$ cat config.mk
export PLATFORM = ihp-sg13g2
export DESIGN_NAME = latch_pipe
export DESIGN_NICKNAME = d
export VERILOG_FILES = /design/src/rtl/latch_pipe_pkg.sv /design/src/rtl/latch_pipe_mem.sv /design/src/rtl/latch_pipe.sv
export SDC_FILE = /design/constraint.sdc
export NUM_CORES = 1
export LEC_CHECK = 0
export ABC_AREA = 1
export BUFFER_PORTS_ARGS = -buffer_cell sg13g2_buf_1
export CAP_MARGIN = 30
export CORE_AREA = 17 17 80 83
export CTS_BUF_LIST = sg13g2_buf_4 sg13g2_buf_8
export DETAILED_ROUTE_END_ITERATION = 12
export DIE_AREA = 0 0 97 100
export PLACE_DENSITY = 0.91
export REMOVE_ABC_BUFFERS = 1
export SKIP_LAST_GASP = 1
export SLEW_MARGIN = 10
export SYNTH_ARGS = -nofsm -noshare
export SYNTH_HDL_FRONTEND = slang
export SYNTH_HIERARCHICAL = 1
export SYNTH_SLANG_ARGS = --single-unit
$ cat constraint.sdc
create_clock -name C -period 1.7 [get_ports C]
set_input_delay 0.425 -clock C [delete_from_list [all_inputs] [get_ports C]]
set_output_delay 0.425 -clock C [all_outputs]
set_load 0.02 [all_outputs]
$ cat src/rtl/latch_pipe_pkg.sv
// Shared types and width helpers for the latch_pipe elastic buffer.
package latch_pipe_pkg;

    typedef enum logic [1:0] {
        EMPTY   = 2'd0,
        PARTIAL = 2'd1,
        FULL    = 2'd2
    } state_e;

    function automatic int cnt_w(input int depth);
        return $clog2(depth + 1);
    endfunction

    function automatic int ptr_w(input int depth);
        return (depth > 1) ? $clog2(depth) : 1;
    endfunction

endpackage

$ cat src/rtl/latch_pipe_mem.sv
// DEPTH x WIDTH register storage: one write port, asynchronous read port,
// asynchronous reset of every entry to INIT_VALUE.
module latch_pipe_mem #(
    parameter int                 WIDTH      = 8,
    parameter int                 DEPTH      = 2,
    parameter int                 PTR_W      = 1,
    parameter logic [WIDTH-1:0]   INIT_VALUE = '0
) (
    input  logic             clk,
    input  logic             rst_n,
    input  logic             we,
    input  logic [PTR_W-1:0] waddr,
    input  logic [WIDTH-1:0] wdata,
    input  logic [PTR_W-1:0] raddr,
    output logic [WIDTH-1:0] rdata
);

    logic [WIDTH-1:0] mem_q [DEPTH];
    logic [WIDTH-1:0] mem_d [DEPTH];

    // Address decode by compare keeps DEPTH=1 and non-power-of-2 depths width-clean.
    always_comb begin
        mem_d = mem_q;
        if (we) begin
            for (int unsigned i = 0; i < DEPTH; i++) begin
                if (waddr == PTR_W'(i)) mem_d[i] = wdata;
            end
        end
    end

    always_comb begin
        rdata = INIT_VALUE;
        for (int unsigned i = 0; i < DEPTH; i++) begin
            if (raddr == PTR_W'(i)) rdata = mem_q[i];
        end
    end

    always_ff @(posedge clk or negedge rst_n) begin
        if (!rst_n) begin
            for (int unsigned i = 0; i < DEPTH; i++) mem_q[i] <= INIT_VALUE;
        end else begin
            mem_q <= mem_d;
        end
    end

endmodule

$ cat src/rtl/latch_pipe.sv
// In-order valid/ready elastic buffer with synchronous set.
// Define LATCH_PIPE_BYPASS_EN for a transparent D->Q path while empty.
module latch_pipe
    import latch_pipe_pkg::*;
#(
    parameter int               WIDTH      = 8,
    parameter int               DEPTH      = 2,
    parameter logic [WIDTH-1:0] SET_VALUE  = '1,
    parameter logic [WIDTH-1:0] INIT_VALUE = '0
) (
    input  logic                       C,
    input  logic                       R,
    input  logic [WIDTH-1:0]           D,
    input  logic                       D_VALID,
    output logic                       D_READY,
    input  logic                       S,
    output logic [WIDTH-1:0]           Q,
    output logic                       Q_VALID,
    input  logic                       Q_READY,
    output logic [cnt_w(DEPTH)-1:0]    COUNT
);

    localparam int               CNT_W    = cnt_w(DEPTH);
    localparam int               PTR_W    = ptr_w(DEPTH);
    localparam logic [CNT_W-1:0] DEPTH_C  = CNT_W'(DEPTH);
    localparam logic [PTR_W-1:0] LAST_PTR = PTR_W'(DEPTH - 1);
    localparam logic [PTR_W-1:0] SET_WPTR = (DEPTH == 1) ? '0 : PTR_W'(1);
    localparam state_e           ONE_ST   = (DEPTH == 1) ? FULL : PARTIAL;
    localparam state_e           POP_ST   = (DEPTH == 1) ? EMPTY : PARTIAL;

    state_e           state_q, state_d;
    logic [CNT_W-1:0] count_q, count_d;
    logic [PTR_W-1:0] rd_ptr_q, rd_ptr_d;
    logic [PTR_W-1:0] wr_ptr_q, wr_ptr_d;
    logic             d_ready_q, d_ready_d;

    logic             push, pop, bypass_take;
    logic             we;
    logic [PTR_W-1:0] waddr;
    logic [WIDTH-1:0] wdata;
    logic [WIDTH-1:0] rd_data;

    function automatic logic [PTR_W-1:0] inc_ptr(input logic [PTR_W-1:0] p);
        return (p == LAST_PTR) ? '0 : p + PTR_W'(1);
    endfunction

    latch_pipe_mem #(
        .WIDTH      (WIDTH),
        .DEPTH      (DEPTH),
        .PTR_W      (PTR_W),
        .INIT_VALUE (INIT_VALUE)
    ) u_mem (
        .clk   (C),
        .rst_n (R),
        .we    (we),
        .waddr (waddr),
        .wdata (wdata),
        .raddr (rd_ptr_q),
        .rdata (rd_data)
    );

    always_comb begin
        bypass_take = 1'b0;
`ifdef LATCH_PIPE_BYPASS_EN
        bypass_take = (state_q == EMPTY) & ~S & D_VALID & Q_READY;
`endif
        push      = D_VALID & d_ready_q & ~bypass_take;
        pop       = (count_q != '0) & Q_READY;

        state_d   = state_q;
        count_d   = count_q;
        rd_ptr_d  = rd_ptr_q;
        wr_ptr_d  = wr_ptr_q;
        we        = 1'b0;
        waddr     = wr_ptr_q;
        wdata     = D;

        if (S) begin
            // Set flushes everything and leaves SET_VALUE as the single entry at slot 0.
            we       = 1'b1;
            waddr    = '0;
            wdata    = SET_VALUE;
            rd_ptr_d = '0;
            wr_ptr_d = SET_WPTR;
            count_d  = CNT_W'(1);
            state_d  = ONE_ST;
        end else begin
            if (push) begin
                we       = 1'b1;
                wr_ptr_d = inc_ptr(wr_ptr_q);
            end
            if (pop) rd_ptr_d = inc_ptr(rd_ptr_q);
            count_d = count_q + CNT_W'(push) - CNT_W'(pop);

            case (state_q)
                EMPTY:   if (push) state_d = ONE_ST;
                PARTIAL: begin
                    if (count_d == DEPTH_C)  state_d = FULL;
                    else if (count_d == '0)  state_d = EMPTY;
                end
                FULL:    if (pop && !push) state_d = POP_ST;
                default: state_d = EMPTY;
            endcase
        end

        d_ready_d = (count_d < DEPTH_C);
    end

    always_comb begin
        Q       = rd_data;
        Q_VALID = (count_q != '0);
`ifdef LATCH_PIPE_BYPASS_EN
        if (state_q == EMPTY && !S) begin
            Q       = D;
            Q_VALID = D_VALID;
        end
`endif
    end

    assign D_READY = d_ready_q;
    assign COUNT   = count_q;

    always_ff @(posedge C or negedge R) begin
        if (!R) begin
            state_q   <= EMPTY;
            count_q   <= '0;
            rd_ptr_q  <= '0;
            wr_ptr_q  <= '0;
            d_ready_q <= 1'b1;
        end else begin
            state_q   <= state_d;
            count_q   <= count_d;
            rd_ptr_q  <= rd_ptr_d;
            wr_ptr_q  <= wr_ptr_d;
            d_ready_q <= d_ready_d;
        end
    end

endmodule
$ cat ihp-sg13g2_excerpts/config.mk
# Excerpt of ihp-sg13g2/config.mk
# A value set with ?= is a default, which the design's own settings replace.
export DONT_USE_CELLS += \
sg13g2_lgcp_1 \
sg13g2_sighold \
sg13g2_slgcp_1 \
sg13g2_dfrbp_2
export IO_PLACER_V ?= Metal2
export IO_PLACER_H ?= Metal3
export MIN_ROUTING_LAYER    ?= Metal2
export MAX_ROUTING_LAYER    ?= Metal5
$ cat ihp-sg13g2_excerpts/tech.lef
# Excerpt of ihp-sg13g2/lef/sg13g2_tech.lef
LAYER Metal2
  TYPE ROUTING ;
  DIRECTION VERTICAL ;
  PITCH 0.48 ;
  WIDTH 0.20 ;
END Metal2
LAYER Metal3
  TYPE ROUTING ;
  DIRECTION HORIZONTAL ;
  PITCH 0.42 ;
  WIDTH 0.20 ;
END Metal3
LAYER Metal4
  TYPE ROUTING ;
  DIRECTION VERTICAL ;
  PITCH 0.48 ;
  WIDTH 0.20 ;
END Metal4
LAYER Metal5
  TYPE ROUTING ;
  DIRECTION HORIZONTAL ;
  PITCH 0.42 ;
  WIDTH 0.20 ;
END Metal5
# Excerpt of ihp-sg13g2/lef/sg13g2_stdcell.lef
SITE CoreSite
  CLASS CORE ;
  SIZE 0.48 BY 3.78 ;
END CoreSite
$ cat ihp-sg13g2_excerpts/setRC.tcl
# Excerpt of ihp-sg13g2/setRC.tcl
# Resistance in kohm and capacitance in pF, per um of wire. Final timing uses extracted values instead.
set_layer_rc -layer Metal2 -resistance 2.53519E-03 -capacitance 1.69121E-04
set_layer_rc -layer Metal3 -resistance 1.54329E-03 -capacitance 1.82832E-04
set_layer_rc -layer Metal4 -resistance 6.31424E-04 -capacitance 1.66454E-04
set_layer_rc -layer Metal5 -resistance 6.84051E-04 -capacitance 8.57431E-05
set_wire_rc -signal -resistance 2.07259E-03 -capacitance 1.73072E-04
set_wire_rc -clock -resistance 2.48603E-03 -capacitance 1.44812E-04
$ cat ihp-sg13g2_excerpts/cells.lib
/* Parts of the Liberty data used for synthesis and timing (excerpt, values as in the source). It
   holds, for a selection of cell families, the type with the most instances after synthesis (run
   1). It also covers part of the worst setup path after synthesis (run 1). Some of that path's arcs
   have their delay table, with only the index points near the path's slews and loads. Where several
   tables fit an arc's edges, the slowest sets its delay; tables that set no delay on this path are
   left out. Other cells, attributes and tables are omitted. */
/* ihp-sg13g2/lib/sg13g2_stdcell_typ_1p20V_25C.lib */
library (sg13g2_stdcell_typ_1p20V_25C) {
  delay_model : table_lookup;
  capacitive_load_unit (1,pf);
  leakage_power_unit : "1pW";
  time_unit : "1ns";
  voltage_unit : "1V";
  nom_temperature : 25;
  nom_voltage : 1.2;
  operating_conditions (sg13g2_stdcell_typ_1p20V_25C) {
    process : 1;
    temperature : 25;
    voltage : 1.2;
  }
  lu_table_template (TIMING_DELAY_7x7ds1) {
    variable_1 : input_net_transition;
    variable_2 : total_output_net_capacitance;
  }
  cell (sg13g2_dfrbpq_1) {
    area : 48.9888;
    cell_leakage_power : 510.516;
    pin (Q) {
      direction : "output";
      function : "IQ";
    }
    pin (CLK) {
      direction : "input";
      capacitance : 0.00276968;
      rise_capacitance : 0.00296935;
      fall_capacitance : 0.00253673;
    }
    pin (D) {
      direction : "input";
      capacitance : 0.00141962;
      rise_capacitance : 0.00140953;
      fall_capacitance : 0.00142972;
    }
    pin (RESET_B) {
      direction : "input";
      capacitance : 0.00508666;
      rise_capacitance : 0.00509659;
      fall_capacitance : 0.00507838;
    }
    ff (IQ,IQN) {
      clear : "RESET_B'";
      clocked_on : "CLK";
      next_state : "D";
    }
  }
  cell (sg13g2_inv_1) {
    area : 5.4432;
    cell_leakage_power : 63.0032;
    pin (Y) {
      direction : "output";
      function : "!(A)";
    }
    pin (A) {
      direction : "input";
      capacitance : 0.00286745;
      rise_capacitance : 0.0029192;
      fall_capacitance : 0.00281571;
    }
  }
  cell (sg13g2_nand2_1) {
    area : 7.2576;
    cell_leakage_power : 81.2456;
    pin (Y) {
      direction : "output";
      function : "!(A*B)";
      timing () {
        related_pin : "B";
        timing_sense : negative_unate;
        timing_type : combinational;
        cell_rise (TIMING_DELAY_7x7ds1) {
          index_1 ("0.0186, 0.0966, 0.174");
          index_2 ("0.001, 0.0234");
          values ( \
            "0.0264791, 0.090237", \
            "0.0522366, 0.133473", \
            "0.0659379, 0.1681" \
          );
        }
      }
    }
    pin (A) {
      direction : "input";
      capacitance : 0.00288593;
      rise_capacitance : 0.00292764;
      fall_capacitance : 0.00284422;
    }
    pin (B) {
      direction : "input";
      capacitance : 0.00297812;
      rise_capacitance : 0.00309603;
      fall_capacitance : 0.0028602;
    }
  }
  cell (sg13g2_nand2_2) {
    area : 10.8864;
    pin (Y) {
      direction : "output";
      function : "!(A*B)";
      timing () {
        related_pin : "A";
        timing_sense : negative_unate;
        timing_type : combinational;
        cell_fall (TIMING_DELAY_7x7ds1) {
          index_1 ("0.0186, 0.0966");
          index_2 ("0.001, 0.0468, 0.078");
          values ( \
            "0.027759, 0.128487, 0.194985", \
            "0.0486642, 0.169885, 0.237191" \
          );
        }
      }
    }
    pin (A) {
      direction : "input";
      capacitance : 0.00559162;
      rise_capacitance : 0.00568422;
      fall_capacitance : 0.00549903;
    }
    pin (B) {
      direction : "input";
      capacitance : 0.00571313;
      rise_capacitance : 0.00595231;
      fall_capacitance : 0.00547395;
    }
  }
  cell (sg13g2_nor2b_1) {
    area : 9.072;
    cell_leakage_power : 130.258;
    pin (Y) {
      direction : "output";
      function : "!(A+!B_N)";
      timing () {
        related_pin : "B_N";
        timing_sense : positive_unate;
        timing_type : combinational;
        cell_rise (TIMING_DELAY_7x7ds1) {
          index_1 ("0.0186, 0.0966");
          index_2 ("0.001, 0.0234, 0.039");
          values ( \
            "0.0718906, 0.203199, 0.292994", \
            "0.105429, 0.236985, 0.327056" \
          );
        }
      }
    }
    pin (A) {
      direction : "input";
      capacitance : 0.00292348;
      rise_capacitance : 0.00299738;
      fall_capacitance : 0.00284958;
    }
    pin (B_N) {
      direction : "input";
      capacitance : 0.00226593;
      rise_capacitance : 0.00229613;
      fall_capacitance : 0.00223574;
    }
  }
  cell (sg13g2_nor2b_2) {
    area : 12.7008;
    pin (Y) {
      direction : "output";
      function : "!(A+!B_N)";
      timing () {
        related_pin : "B_N";
        timing_sense : positive_unate;
        timing_type : combinational;
        cell_rise (TIMING_DELAY_7x7ds1) {
          index_1 ("0.0186, 0.0966");
          index_2 ("0.001, 0.0468");
          values ( \
            "0.0785573, 0.213982", \
            "0.116584, 0.252127" \
          );
        }
      }
    }
    pin (A) {
      direction : "input";
      capacitance : 0.00567165;
      rise_capacitance : 0.00582798;
      fall_capacitance : 0.00551533;
    }
    pin (B_N) {
      direction : "input";
      capacitance : 0.00268047;
      rise_capacitance : 0.00272502;
      fall_capacitance : 0.00263592;
    }
  }
  cell (sg13g2_o21ai_1) {
    area : 9.072;
    cell_leakage_power : 126.64;
    pin (Y) {
      direction : "output";
      function : "!((A1+A2)*B1)";
    }
    pin (A1) {
      direction : "input";
      capacitance : 0.00337155;
      rise_capacitance : 0.00346418;
      fall_capacitance : 0.00327892;
    }
    pin (A2) {
      direction : "input";
      capacitance : 0.0033406;
      rise_capacitance : 0.00352754;
      fall_capacitance : 0.00315366;
    }
    pin (B1) {
      direction : "input";
      capacitance : 0.00320963;
      rise_capacitance : 0.00329962;
      fall_capacitance : 0.00311964;
    }
  }
  cell (sg13g2_xnor2_1) {
    area : 14.5152;
    pin (Y) {
      direction : "output";
      function : "!(A^B)";
      timing () {
        related_pin : "B";
        timing_sense : positive_unate;
        timing_type : combinational;
        when : "A";
        cell_fall (TIMING_DELAY_7x7ds1) {
          index_1 ("0.0186, 0.0966, 0.174");
          index_2 ("0.001, 0.0234, 0.039");
          values ( \
            "0.0719399, 0.16319, 0.226812", \
            "0.103958, 0.197621, 0.261463", \
            "0.124748, 0.219568, 0.283388" \
          );
        }
      }
    }
    pin (A) {
      direction : "input";
      capacitance : 0.00562179;
      rise_capacitance : 0.00565498;
      fall_capacitance : 0.0055886;
    }
    pin (B) {
      direction : "input";
      capacitance : 0.00508831;
      rise_capacitance : 0.00510961;
      fall_capacitance : 0.00506701;
    }
  }
}
# Yosys cells after proc, flatten, opt, wreduce, memory -nomap -nowiden
# Index checks and enable logic that the tools add are counted.
[word_totals] register_bits=21 in_bits=13 out_inout_bits=12 word_cells=31
[classes] n_addsub=4 order_cmp=1 muxes=12 bitwise_logic=3 reduce_logical=5
[op_table] cell="8-bit 2-to-1 mux" n=2
[op_table] cell="1-bit 2-to-1 mux" n=9
[op_table] cell="2-bit nonzero test" n=3
[op_table] cell="2-bit AND reduction" n=2
[op_table] cell="1-bit adder, second input constant" n=2
[op_table] cell="2-bit by 1-bit adder with 2-bit output" n=1
[op_table] cell="1-bit bitwise AND" n=2
[op_table] cell="2-bit less-than comparator, second input constant" n=1
[op_table] cell="2-bit 2-to-1 mux" n=1
[op_table] cell="2-bit by 1-bit subtractor with 2-bit output" n=1
[op_table] cell="1-bit NOT" n=1

# Longest topological paths before layout
# Gate-level depths: netlist (run 1).
[logic_depth] ltp_word=5 ltp_mapped=9

# By module
# The synthesis (run 1) kept the hierarchy.
[by_module_without_submodules] mod="latch_pipe_mem" instances=1 cells_per_inst=95 area_each_um2=1476.9
[by_module_without_submodules] mod="latch_pipe" instances=1 cells_per_inst=46 area_each_um2=609.6

# Worst setup path after synthesis (run 1)
# No wires, ideal clock.
[synth_timing] path_kind="input -> register" startpoint="input Q_READY" endpoint="register count_q[1], in the netlist COUNT[1]" setup_ps=120 t_arrival_ps=864 slack_ps=716 path_stages=5 n_path_buf=0 path_cell_list="nor2b_2 nand2_2 xnor2_1 nand2_1 nor2b_1"
[synth_between] elab_chain_len=3
[synth_lines] element="from (decl)" line_no="latch_pipe.sv:19" rtl="input logic Q_READY,"
[synth_lines] element="1-bit bitwise AND" line_no="latch_pipe.sv:68" rtl="pop = (count_q != '0) & Q_READY;"
[synth_lines] element="2-bit by 1-bit subtractor with 2-bit output" line_no="latch_pipe.sv:93" rtl="count_d = count_q + CNT_W'(push) - CNT_W'(pop);"
[synth_lines] element="2-bit 2-to-1 mux" line_no="latch_pipe.sv:78" rtl="if (S) begin"
[synth_lines] element="via count_d[1]" line_no="latch_pipe.sv:32" rtl="logic [CNT_W-1:0] count_q, count_d;"
[synth_lines] element="to (signal assigned)" line_no="latch_pipe.sv:132" rtl="count_q <= count_d;"
[synth_lines] element="to (decl)" line_no="latch_pipe.sv:32"
# The timed path passes the listed nets, and every way through them passes these cells.
# A chain may end at the register's enable or synchronous reset.

# Worst setup path after layout (run 1)
[layout_timing] startpoint="register rd_ptr_q" endpoint="output Q[5]"
[layout_between] elab_chain_len=1
[layout_lines] element="from (decl)" line_no="latch_pipe.sv:33" rtl="logic [PTR_W-1:0] rd_ptr_q, rd_ptr_d;"
[layout_lines] element="from (signal assigned)" line_no="latch_pipe.sv:133" rtl="rd_ptr_q <= rd_ptr_d;"
[layout_lines] element="8-bit 2-to-1 mux" line_no="latch_pipe_mem.sv:34" rtl="if (raddr == PTR_W'(i)) rdata = mem_q[i];"
[layout_lines] element="to (decl)" line_no="latch_pipe.sv:17" rtl="output logic [WIDTH-1:0] Q,"
# Every way passes these cells.

# Use of the excerpt's cells after synthesis (run 1)
[synth_cells_by_type] cell="nand2_1" n=47 total_area_um2=341.1
[synth_cells_by_type] cell="dfrbpq_1" n=21 total_area_um2=1028.8
[synth_cells_by_type] cell="inv_1" n=12 total_area_um2=65.3
[synth_cells_by_type] cell="o21ai_1" n=10 total_area_um2=90.7
[synth_cells_by_type] cell="nand2_2" n=8 total_area_um2=87.1
[synth_cells_by_type] cell="nor2b_1" n=3 total_area_um2=27.2
[synth_cells_by_type] cell="xnor2_1" n=1 total_area_um2=14.5
[synth_cells_by_type] cell="nor2b_2" n=1 total_area_um2=12.7
[synth_cells_by_type] cell="other types (12)" n=38 total_area_um2=419.1
[synth_cells_by_type] cell="all cells" n=141 total_area_um2=2086.6

# Worst setup path after synthesis (run 1), arc by arc
# No wires, ideal clock.
[synth_launch] path_kind="input -> register" port_arrival_ns=0.4250
[synth_arcs] cell="nor2b_2" pins="B_N->Y" edges="rise->rise" input_slew_ns=0.0000 fanout=4 load_cap_pF=0.0152 cell_delay_ns=0.1115
[synth_arcs] cell="nand2_2" pins="A->Y" edges="rise->fall" input_slew_ns=0.0834 fanout=4 load_cap_pF=0.0194 cell_delay_ns=0.0924
[synth_arcs] cell="xnor2_1" pins="B->Y" edges="fall->fall" input_slew_ns=0.0777 fanout=1 load_cap_pF=0.0029 cell_delay_ns=0.1039
[synth_arcs] cell="nand2_1" pins="B->Y" edges="fall->rise" input_slew_ns=0.0512 fanout=2 load_cap_pF=0.0046 cell_delay_ns=0.0486
[synth_arcs] cell="nor2b_1" pins="B_N->Y" edges="rise->rise" input_slew_ns=0.0383 fanout=1 load_cap_pF=0.0014 cell_delay_ns=0.0828
[synth_capture] t_arrival_ns=0.8642 required_time_ns=1.5798 slack_ns=0.7155

==> results of run 1 <==
## final cells by class
type / instances / area, um2
clock buffers: 5 / 72.6
clock inverters: 3 / 16.3
fillers: 216 / 1460
inverters: 14 / 90.7
multi-input cells: 101 / 858
flip-flops and latches: 21 / 1030
repair buffers: 34 / 247
## state kept, by name, indices dropped and copies added, names as in the netlist
register,flops
rd_ptr_q,1
wr_ptr_q,1
D_READY,1
u_mem/mem_q,16
COUNT,2
## critical path, delay by kind of cell (launching register included)
kind	cells	cell delay, ns
and+or+nand+nor	1	0.10
DFF	1	0.22
AOI/OAI and AO/OA	1	0.06
buffers and inverters	2	0.33
## where the power goes
group	internal (mW)	switching, mW	total, mW
sequential	0.820	0.0481	0.868
combinational	0.119	0.211	0.330
clock	0.114	0.109	0.222
total	1.05	0.368	1.42
## cell usage in the layout (no fill, tap or decap)
master    count
nor2b_1       3
buf_4         5
nand3_1      17
nand2_2       8
xnor2_1       1
inv_8         1
inv_2         1
nor2b_2       1
nor2_2        1
o21ai_1      10
a21oi_1       2
inv_1        15
buf_1        34
nand2b_1      8
a21oi_2       1
dfrbpq_1     21
nor2_1        2
nand2_1      47
## cells by family after synthesis
logic type      count (synthesis)  synth area share
buf+inv                        19            0.0957
flops                          21             0.493
simple gates                   87             0.345
compound gates                 13            0.0591
xor+xnor                        1           0.00696
## through the flow
stage                     cell area, um2  hold slack (ns)  total power [mW]  setup slack (ns)
after floorplan                     1980            0.266              1.09             0.432
after global placement              2220            0.276              1.19             0.375
after detailed placement            2220            0.278              1.21             0.365
after CTS                           2310            0.291              1.43             0.386
after global routing                2310            0.305              1.50             0.300
final                               2310            0.294              1.42             0.379
## path summary, 6_finish.rpt
path                                    to  slack [ns]
setup / recovery                      Q[5]        0.38
hold / removal             u_mem/mem_q[11]        0.29
setup reg to reg            u_mem/mem_q[6]        0.64
hold reg to reg            u_mem/mem_q[11]        0.29
max in group asynchronous  u_mem/mem_q[11]        0.95
min in group asynchronous  u_mem/mem_q[13]        0.48
## metal layers
| metal | GRT usage | wire (um) | vias to the layer above | part of all wire |
|---|---|---|---|---|
| Metal1 | - | - | 532 | - |
| Metal2 | 0.172 | 1980 | 429 | 0.52 |
| Metal3 | 0.0843 | 1580 | 33 | 0.42 |
| Metal4 | 0 | 213 | 0 | 0.057 |
| Metal5 | 0 | 0 | - | 0 |
==> implementation parameters, run 1 <==
Parameter                              Value

Critical path
  Startpoint of the worst setup timing path ... rd_ptr_q
  Max stage delay cell, worst path ... dfrbpq_1
  Worst endpoint data arrival time ... 0.90 ns
  Cell repeated most along the worst path ... buf_1
  Worst path max stage delay ... 0.22 ns
  Number of cells on the worst reg-to-reg path ... 4
  Critical Path Sink Type ... primary output
  Crit-path cells ... buf_1, nand2_1, o21ai_1, buf_1
  Startpoint Class ... flip-flop
  Critical path start-end classification ... flip-flop to primary output
  Worst path required time ... 1.27 ns
  Startpoint of the lowest-slack register-to-register path ... wr_ptr_q
  Max Fanout on Critical Path ... 8

Logic synthesis
  Most used standard cell by instance count after synthesis ... nand2_1
  Number of distinct library cells after synthesis ... 20
  Most instantiated cells after synthesis ... 47 x nand2_1, 21 x dfrbpq_1, 17 x nand3_1, 12 x inv_1, 10 x o21ai_1
  Library cell with the largest summed area after synthesis ... dfrbpq_1
  Top-area cell type share of the netlist area ... 0.493
  Number of instances in the synthesized netlist ... 141
  Seq/Total Area, Yosys ... 0.493
  Cell Area, Synth ... 2090 um2
  Cell types occupying the most area after synthesis ... dfrbpq_1 49%, nand2_1 16%, nand3_1 7.4%, o21ai_1 4.3%, nand2_2 4.2%
  Count of state elements after synthesis ... 21
  Most used DFF post-synth ... dfrbpq_1
  Warning count from the yosys run ... 4
  Average instance area after synthesis ... 14.8 um2

Detailed routing
  Wire length per cell after detailed routing ... 21.2 um
  Starting DRC count in detailed routing ... 84
  Initial DRT Pass Iterations ... 4
  Count of nets left with antenna violations after detail routing ... 0
  Drt via density ... 5.58
  Post-detailed-routing wire length ... 3770 um
  Count of vias placed by the detailed router ... 994
  # DRC ... 0

Clock tree
  Worst-path clk slew ... 0.04 ns
  Number of sinks handled by clock tree synthesis ... 21
  Deepest level of the CTS H-tree ... 2
  Number of buffers added by the clock tree synthesis step ... 5
  Clock latency reported for the late side of the worst-skew pair ... 0.19 ns
  Post-CTS resize count ... 0
  CTS Buffer Depth ... 2
  Number of buffers inserted by hold repair at cts ... 0
  CTS tree ... built
  Library cell used as clock root buffer ... buf_4
  Setup repair bufs after CTS ... 0

Floorplanning
  Floorplan Core Area ... 3770 um2
  Starting Density ... 0.553
  Die X-Extent ... 97 um
  Tap cell instance count ... 0
  Number of top-level design ports ... 25
  Total number of placement rows ... 16
  Die ar. ... 9700 um2
  Height of the chip ... 100 um

STA
  Slew @ Worst Pin ... 0.427 ns
  FMAX ... 0.757 GHz
  Unrepaired setup endpoints after global routing ... false
  Number of max-slew violations in the final report ... 0
  Worst slew margin relative to its limit ... 0.830
  Final clock skew ... 0.00428 ns
  Period Utilization, post-route ... 0.777
  Number of hold violations in the final report ... 0
  Fin Setup TNS ... 0 ns
  Final Setup Violations ... 0
  Pins over their fanout limit ... 0
  Time the final worst path needs with I/O delays and setup ... 1.32 ns

Run
  # Max-Cap Violations ... 0

Finish
  Post-Route Utilization ... 0.613
  Number of nets in the layout ... 190
  Number of antenna repair diodes ... 0
  Number of non-filler instances in the completed layout ... 178
  Share of layout cells above drive strength 1 ... 0.101
  Area growth syn-to-layout ... 10.9%

Placement
  Inst Count DP ... 170
  Final RePlAce weighted congestion ... 0.509
  Number of buffer cells added on primary ports ... 24
  Estimated wirelength of the detail-placed design ... 3030 um

Global routing
  Number of global-route vias before repair ... 1010
  Antenna violations before repair ... 0
  Total congestion overflow ... 0
  Global-route wire length before repair ... 6150 um
  Maximum number of pins on one net before global-route repair ... 9
  GRT Total Usage ... 0.0607

Worst hold path
  Hold crit path type ... flip-flop to flip-flop
  Startpoint of the tightest hold check path ... u_mem/mem_q[11]
  Hold path depth ... 2

Power and ir drop
  Reported leakage power ... 100 nW
  Power per cell area ... 614 nW/um2
  Worst voltage drop across the vdd grid ... 5.32 mV

Status
  Outcome ... complete, no violations
No activity file was read; power rests on OpenSTA's default activity.
==> run 2, diff against run 1 <==
Settings changed: ABC_AREA 1 to 0, PLACE_DENSITY 0.91 to 0.84.
Clock period 1.7 ns to 1.35 ns, I/O delays scaled along.
==> implementation parameters, run 2 <==
Parameter                              Value

STA
  Fin Setup TNS ... 0 ns (unchanged)
  Time the final worst path needs with I/O delays and setup ... 1.22 ns
  FMAX ... 0.820 GHz
  Number of hold violations in the final report ... 0 (unchanged)
  Final Setup Violations ... 0 (unchanged)
  Slew @ Worst Pin ... 0.233 ns (was 0.427 ns)
  Unrepaired setup endpoints after global routing ... false (unchanged)
  Period Utilization, post-route ... 0.903
  Final clock skew ... 0.00292 ns (was 0.00428 ns)
  Number of max-slew violations in the final report ... 0 (unchanged)
  Worst slew margin relative to its limit ... 0.907 (was 0.830)
  Pins over their fanout limit ... 0 (unchanged)
  WHS ... 0.322 ns (was 0.294 ns)

Power and ir drop
  Reported leakage power ... 116 nW (was 100 nW)
  Switching power total ... 287 uW (was 368 uW)
  Power per cell area ... 715 nW/um2 (was 614 nW/um2)
  Worst voltage drop across the vdd grid ... 1.67 mV (was 5.32 mV)
  Gate power share ... 0.165 (was 0.232)
  Share of power burned in the clock network ... 0.187 (was 0.156)
  Total power of the final layout ... 1.49 mW (was 1.42 mW)
  Proportion of power drawn by flip-flops and latches ... 0.648 (was 0.611)
  Sw Ratio ... 0.193 (was 0.259)
  Internal power ... 1.20 mW (was 1.05 mW)

Clock tree
  Worst-path clk slew ... 0.04 ns (about the same)
  Library cell used as clock root buffer ... buf_4 (unchanged)
  Setup repair bufs after CTS ... 0 (unchanged)
  Deepest level of the CTS H-tree ... 2 (unchanged)
  Number of sinks handled by clock tree synthesis ... 21 (unchanged)
  Clock latency reported for the late side of the worst-skew pair ... 0.18 ns (was 0.19 ns)
  CTS Buffer Depth ... 2 (unchanged)
  Number of buffers added by the clock tree synthesis step ... 5 (unchanged)
  CTS tree ... built (unchanged)

Global routing
  Maximum number of pins on one net before global-route repair ... 9 (unchanged)
  Global-route wire length before repair ... 4670 um (was 6150 um)
  Number of global-route vias before repair ... 712 (was 1010)
  Total congestion overflow ... 0 (unchanged)
  Antenna violations before repair ... 0 (unchanged)
  GRT Total Usage ... 0.0468 (was 0.0607)

Finish
  Fillcell total ... 209 (was 216)
  Multi-input gate area ... 744 um2 (was 858 um2)
  Number of nets in the layout ... 125 (was 190)
  Number of antenna repair diodes ... 0 (unchanged)
  Footprint of the flip-flops and latches ... 1030 um2 (about the same)
  Number of flip-flops under the largest register name ... 16 (unchanged)
  Most common cell after layout, fill and taps aside ... buf_1 (was nand2_1)
  Commonest cells after routing, fill and taps aside ... 29 x buf_1, 26 x mux2_1, 20 x dfrbpq_1 (was 47 x nand2_1, 34 x buf_1, 21 x dfrbpq_1)
  Share of layout cells above drive strength 1 ... 0.0885 (was 0.101)
  Final Instance Area ... 2080 um2 (was 2310 um2)
  Post-Route Utilization ... 0.552 (was 0.613)
  Area growth syn-to-layout ... 14.3% (was 10.9%)
  Most flop-heavy register ... u_mem/mem_q (unchanged)

Floorplanning
  Floorplan Core Area ... 3770 um2 (unchanged)
  Tap cell instance count ... 0 (unchanged)
  Die ar. ... 9700 um2 (unchanged)
  Starting Density ... 0.483 (was 0.553)
  Number of top-level design ports ... 25 (unchanged)
  Die X-Extent ... 97 um (unchanged)
  Total number of placement rows ... 16 (unchanged)
  Height of the chip ... 100 um (unchanged)

Critical path
  Critical Path Sink Type ... primary output (unchanged)
  Cell repeated most along the worst path ... buf_1 (unchanged)
  Max Fanout on Critical Path ... 7 (was 8)
  Critical path start-end classification ... flip-flop to primary output (unchanged)
  Worst endpoint data arrival time ... 0.88 ns (was 0.90 ns)
  Critical path's top delay family ... buffers and inverters (unchanged)
  Crit-path cells ... buf_1, mux2_1, buf_1 (was buf_1, nand2_1, o21ai_1, buf_1)
  Startpoint Class ... flip-flop (unchanged)
  Number of buffers and inverters on the critical path ... 2 (unchanged)
  Worst path required time ... 1.01 ns (was 1.27 ns)
  Register-to-register setup slack ... 0.34 ns (was 0.64 ns)
  Max stage delay cell, worst path ... dfrbpq_2 (was dfrbpq_1)
  Worst path max stage delay ... 0.25 ns (was 0.22 ns)

Detailed routing
  Count of nets left with antenna violations after detail routing ... 0 (unchanged)
  Drt via density ... 5.68 (was 5.58)
  Post-detailed-routing wire length ... 2890 um (was 3770 um)
  Initial DRT Pass Iterations ... 3 (was 4)
  Count of vias placed by the detailed router ... 642 (was 994)
  Starting DRC count in detailed routing ... 26 (was 84)
  # DRC ... 0 (unchanged)
  Wire length per cell after detailed routing ... 25.6 um (was 21.2 um)

Placement
  Estimated wirelength of the detail-placed design ... 2250 um (was 3030 um)
  Number of buffer cells added on primary ports ... 24 (unchanged)
  Final RePlAce weighted congestion ... 0.530 (was 0.509)
  Placed Area ... 1990 um2 (was 2220 um2)

Logic synthesis
  Seq/Total Area, Yosys ... 0.564 (was 0.493)
  Average instance area after synthesis ... 23.1 um2 (was 14.8 um2)
  Top-area cell type share of the netlist area ... 0.564 (was 0.493)
  Library cell with the largest summed area after synthesis ... dfrbpq_1 (unchanged)
  Most used DFF post-synth ... dfrbpq_1 (unchanged)
  Number of instances in the synthesized netlist ... 79 (was 141)
  Count of state elements after synthesis ... 21 (unchanged)
  Cell types occupying the most area after synthesis ... dfrbpq_1 56%, mux2_1 26%, or2_1 4.5%, nand2b_1 1.5%, nor2b_2 1.4% (was dfrbpq_1 49%, nand2_1 16%, nand3_1 7.4%, o21ai_1 4.3%, nand2_2 4.2%)
  Number of distinct library cells after synthesis ... 20 (unchanged)
  Most instantiated cells after synthesis ... 26 x mux2_1, 21 x dfrbpq_1, 9 x or2_1, 3 x nand2b_1 (was 47 x nand2_1, 21 x dfrbpq_1, 17 x nand3_1, 12 x inv_1, 10 x o21ai_1)
  Cell Area, Synth ... 1820 um2 (was 2090 um2)
  Most used standard cell by instance count after synthesis ... mux2_1 (was nand2_1)
  Warning count from the yosys run ... 4 (unchanged)

Worst hold path
  Hold crit path type ... flip-flop to flip-flop (unchanged)

Status
  Outcome ... complete, no violations (unchanged)

Run
  # Max-Cap Violations ... 0 (unchanged)
## run 2: cell count changes in the layout (fill, tap and decap cells not counted), sizes merged, moves of 2 or more
| cell | before | now |
|---|---|---|
| nor4 | 0 | 2 |
| nor2 | 3 | 1 |
| a21oi | 3 | 1 |
| o21ai | 10 | 2 |
| or2 | 0 | 10 |
| buf | 39 | 34 |
| nand2b | 8 | 3 |
| mux2 | 0 | 26 |
| nand2 | 55 | 2 |
| inv | 17 | 5 |
| nand3 | 17 | 0 |
## run 2: area by class of cell
cell class | count | area share
Clock buffer | 5 | 0.0348
Inverter | 2 | 0.00522
Timing Repair Buffer | 29 | 0.101
Sequential cell | 21 | 0.494
Clock inverter | 3 | 0.00783
Multi-Input combinational cell | 53 | 0.357
## run 2: logic make-up (layout without fill, tap and decap cells)
logic type,Yosys count,after routing,synth area share
xor+xnor,2,2,0.0159
compound gates,3,3,0.0149
flops,21,21,0.564
simple gates,22,22,0.118
mux,26,26,0.259
buf+inv,5,39,0.0279
## run 2: routing by layer
metal / vias to the layer above / wire length [um] / GRT usage
Metal5: - / 0 / 0
Metal4: 0 / 0 / 0
Metal3: 0 / 1340 / 0.0744
Metal1: 358 / - / -
Metal2: 284 / 1550 / 0.119
## run 2: metrics by stage
step	instances	worst slack, ns
after CTS	113	0.0278
after floorplan	76	0.243
final	113	0.131
after detailed placement	105	0.0914
after global placement	105	0.121
after global routing	113	0.0714
## run 2: repair_timing
item,CTS,global route
endpoints found under the hold margin,0,0
endpoints found under the setup margin,0,2
gates resized for setup,0,1
hold buffers,0,0
## run 2: path summary, 6_finish.rpt
kind / start / end / depth (start not counted)
worst max-delay path: rd_ptr_q / Q[3] / 3
worst min-delay path: u_mem/mem_q[7] / u_mem/mem_q[7] / 1
worst max register to register: D_READY / u_mem/mem_q[9] / 4
worst min register to register: u_mem/mem_q[7] / u_mem/mem_q[7] / 1
max in group asynchronous: R / u_mem/mem_q[6] / 2
min in group asynchronous: R / COUNT[1] / 1
## run 2: power by group through the flow
stage / clock network (mW) / registers (mW) / logic [mW]
global placement: 0 / 0.972 / 0.244
global route: 0.320 / 0.976 / 0.268
detailed placement: 0 / 0.976 / 0.250
finish: 0.279 / 0.966 / 0.246
floorplan: 0 / 0.966 / 0.173
CTS: 0.291 / 0.967 / 0.251
==> run 3, diff against run 2 <==
Settings changed: CORE_AREA 17 17 80 83 to 17 17 90 107, DIE_AREA 0 0 97 100 to 0 0 107 124, PLACE_DENSITY 0.84 to 0.6.
==> implementation parameters, run 3 (synthesis results as in run 2) <==
Parameter                              Value

STA
  Pins over their fanout limit ... 0 (unchanged)
  Fin Setup TNS ... 0 ns (unchanged)
  Number of hold violations in the final report ... 0 (unchanged)
  Slew @ Worst Pin ... 0.253 ns (was 0.233 ns)
  Unrepaired setup endpoints after global routing ... false (unchanged)
  Time the final worst path needs with I/O delays and setup ... 1.23 ns (was 1.22 ns)
  Final clock skew ... 0.00149 ns (was 0.00292 ns)
  Worst slew margin relative to its limit ... 0.899 (was 0.907)
  Final Setup Violations ... 0 (unchanged)
  Period Utilization, post-route ... 0.911 (was 0.903)
  FMAX ... 0.813 GHz (was 0.820 GHz)
  Number of max-slew violations in the final report ... 0 (unchanged)
  Worst setup slack after layout ... 0.121 ns (was 0.131 ns)

Critical path
  Crit-path cells ... buf_2, mux2_1, buf_1 (was buf_1, mux2_1, buf_1)
  Register-to-register setup slack ... 0.41 ns (was 0.34 ns)
  Critical path start-end classification ... flip-flop to primary output (unchanged)
  Max Fanout on Critical Path ... 7 (unchanged)
  Startpoint Class ... flip-flop (unchanged)
  Number of buffers and inverters on the critical path ... 2 (unchanged)
  Worst path max stage delay ... 0.22 ns (was 0.25 ns)
  Endpoint of the worst register-to-register path ... u_mem/mem_q[13] (was u_mem/mem_q[9])
  Critical path's top delay family ... buffers and inverters (unchanged)
  Max stage delay cell, worst path ... dfrbpq_1 (was dfrbpq_2)
  Worst path required time ... 1.01 ns (about the same)
  Worst endpoint data arrival time ... 0.89 ns (was 0.88 ns)
  Startpoint of the lowest-slack register-to-register path ... D_READY (unchanged)
  Number of cells on the worst reg-to-reg path ... 4 (unchanged)
  Critical Path Sink Type ... primary output (unchanged)

Power and ir drop
  Internal power ... 1.20 mW (about the same)
  Share of power burned in the clock network ... 0.192 (was 0.187)
  Proportion of power drawn by flip-flops and latches ... 0.638 (was 0.648)
  Reported leakage power ... 269 nW (was 116 nW)
  Gate power share ... 0.170 (was 0.165)
  Switching power total ... 302 uW (was 287 uW)
  Sw Ratio ... 0.200 (was 0.193)
  Power per cell area ... 720 nW/um2 (was 715 nW/um2)
  Worst voltage drop across the vdd grid ... 1.87 mV (was 1.67 mV)

Finish
  Most common cell after layout, fill and taps aside ... buf_1 (unchanged)
  Number of non-filler instances in the completed layout ... 114 (was 113)
  Final Instance Area ... 2090 um2 (was 2080 um2)
  Number of antenna repair diodes ... 0 (unchanged)
  Number of nets in the layout ... 126 (was 125)
  Commonest cells after routing, fill and taps aside ... 29 x buf_1, 26 x mux2_1, 21 x dfrbpq_1 (was 29 x buf_1, 26 x mux2_1, 20 x dfrbpq_1)
  Area growth syn-to-layout ... 14.7% (was 14.3%)
  Number of flip-flops under the largest register name ... 16 (unchanged)
  Share of layout cells above drive strength 1 ... 0.0877 (was 0.0885)
  Fillcell total ... 430 (was 209)
  Most flop-heavy register ... u_mem/mem_q (unchanged)

Worst hold path
  Destination of the worst hold path ... u_mem/mem_q[1] (was u_mem/mem_q[7])
  Hold crit path type ... flip-flop to flip-flop (unchanged)
  Startpoint of the tightest hold check path ... u_mem/mem_q[1] (was u_mem/mem_q[7])
  Hold path depth ... 1 (unchanged)

Placement
  Number of buffer cells added on primary ports ... 24 (unchanged)
  Placed Area ... 2000 um2 (was 1990 um2)
  Final RePlAce weighted congestion ... 0.521 (was 0.530)
  Setup slack after placement ... 0.138 ns (was 0.0914 ns)
  Estimated wirelength of the detail-placed design ... 2470 um (was 2250 um)
  Inst Count DP ... 106 (was 105)

Status
  Outcome ... complete, no violations (unchanged)

Detailed routing
  Wire length per cell after detailed routing ... 28.2 um (was 25.6 um)
  Drt via density ... 5.74 (was 5.68)
  Post-detailed-routing wire length ... 3220 um (was 2890 um)
  # DRC ... 0 (unchanged)
  Starting DRC count in detailed routing ... 22 (was 26)
  Count of vias placed by the detailed router ... 654 (was 642)
  Count of nets left with antenna violations after detail routing ... 0 (unchanged)
  Initial DRT Pass Iterations ... 3 (unchanged)

Clock tree
  Library cell used as clock root buffer ... buf_4 (unchanged)
  CTS Buffer Depth ... 2 (unchanged)
  CTS tree ... built (unchanged)
  Setup repair bufs after CTS ... 0 (unchanged)
  Post-CTS resize count ... 0 (unchanged)
  Number of sinks handled by clock tree synthesis ... 21 (unchanged)
  Worst-path clk slew ... 0.04 ns (about the same)
  Number of buffers inserted by hold repair at cts ... 0 (unchanged)
  Deepest level of the CTS H-tree ... 2 (unchanged)
  Number of buffers added by the clock tree synthesis step ... 5 (unchanged)
  Clock latency reported for the late side of the worst-skew pair ... 0.19 ns (was 0.18 ns)

Floorplanning
  Tap cell instance count ... 0 (unchanged)
  Die ar. ... 13300 um2 (was 9700 um2)
  Number of top-level design ports ... 25 (unchanged)
  Height of the chip ... 124 um (was 100 um)
  Starting Density ... 0.289 (was 0.483)
  Floorplan Core Area ... 6300 um2 (was 3770 um2)
  Die X-Extent ... 107 um (was 97 um)
  Total number of placement rows ... 23 (was 16)

Global routing
  Antenna violations before repair ... 0 (unchanged)
  Number of global-route vias before repair ... 755 (was 712)
  Maximum number of pins on one net before global-route repair ... 9 (unchanged)
  Global-route wire length before repair ... 5040 um (was 4670 um)
  GRT Total Usage ... 0.0370 (was 0.0468)
  Total congestion overflow ... 0 (unchanged)

Run
  # Max-Cap Violations ... 0 (unchanged)
==> run 3: cell types whose count changed in the layout (fill, tap and decap cells not counted), sizes merged <==
cell	change
buf	+1
==> run 3: worst max path at each step <==
| stage | from | end | slack (ns) | cells after the start |
|---|---|---|---|---|
| 2_1_floorplan | D_VALID | u_mem/mem_q[10] | 0.24 | 4 |
| 3_3_place_gp | D_VALID | u_mem/mem_q[9] | 0.17 | 5 |
| 3_5_place_dp | D_VALID | u_mem/mem_q[13] | 0.14 | 5 |
| 4_1_cts | rd_ptr_q | Q[3] | 0.09 | 3 |
| 5_1_grt | rd_ptr_q | Q[4] | 0.06 | 3 |
| 6_report | rd_ptr_q | Q[3] | 0.12 | 3 |
==> run 3: cell type report <==
class	count	area [um2]	share of cell area
clock inverter	3	16.3	0.00781
inverter	2	10.9	0.00520
sequential	21	1030	0.492
timing repair buffer	30	220	0.105
clock buffer	5	72.6	0.0347
multi-input combinational	53	744	0.356
==> run 3: worst register-to-register path, stage by stage, from the launching register on <==
cell      delay (ns)
dfrbpq_1        0.19
nor2b_2         0.05
or2_2           0.10
nor2b_2         0.26
mux2_1          0.22
==> run 3: through the flow <==
step	utilization	power [mW]	hold WS, ns
floorplan	-	1.14	0.299
global placement	0.318	1.22	0.308
detailed placement	0.318	1.23	0.311
CTS	0.332	1.52	0.324
global route	0.332	1.58	0.336
finish	0.332	1.51	0.320
==> run 3: routing by layer <==
metal   GRT usage  vias to the layer above  routed length (um)
Metal1          -                      356                   -
Metal2     0.0907                      296                1700
Metal3     0.0599                        2                1500
Metal4          0                        0                  16
Metal5          0                        -                   0
==> run 3: power by group through the flow <==
stage	registers [mW]	logic, mW	clock network [mW]
finish	0.961	0.256	0.289
global route	0.969	0.279	0.327
CTS	0.962	0.262	0.298
detailed placement	0.969	0.261	0
global placement	0.968	0.255	0
floorplan	0.966	0.173	0
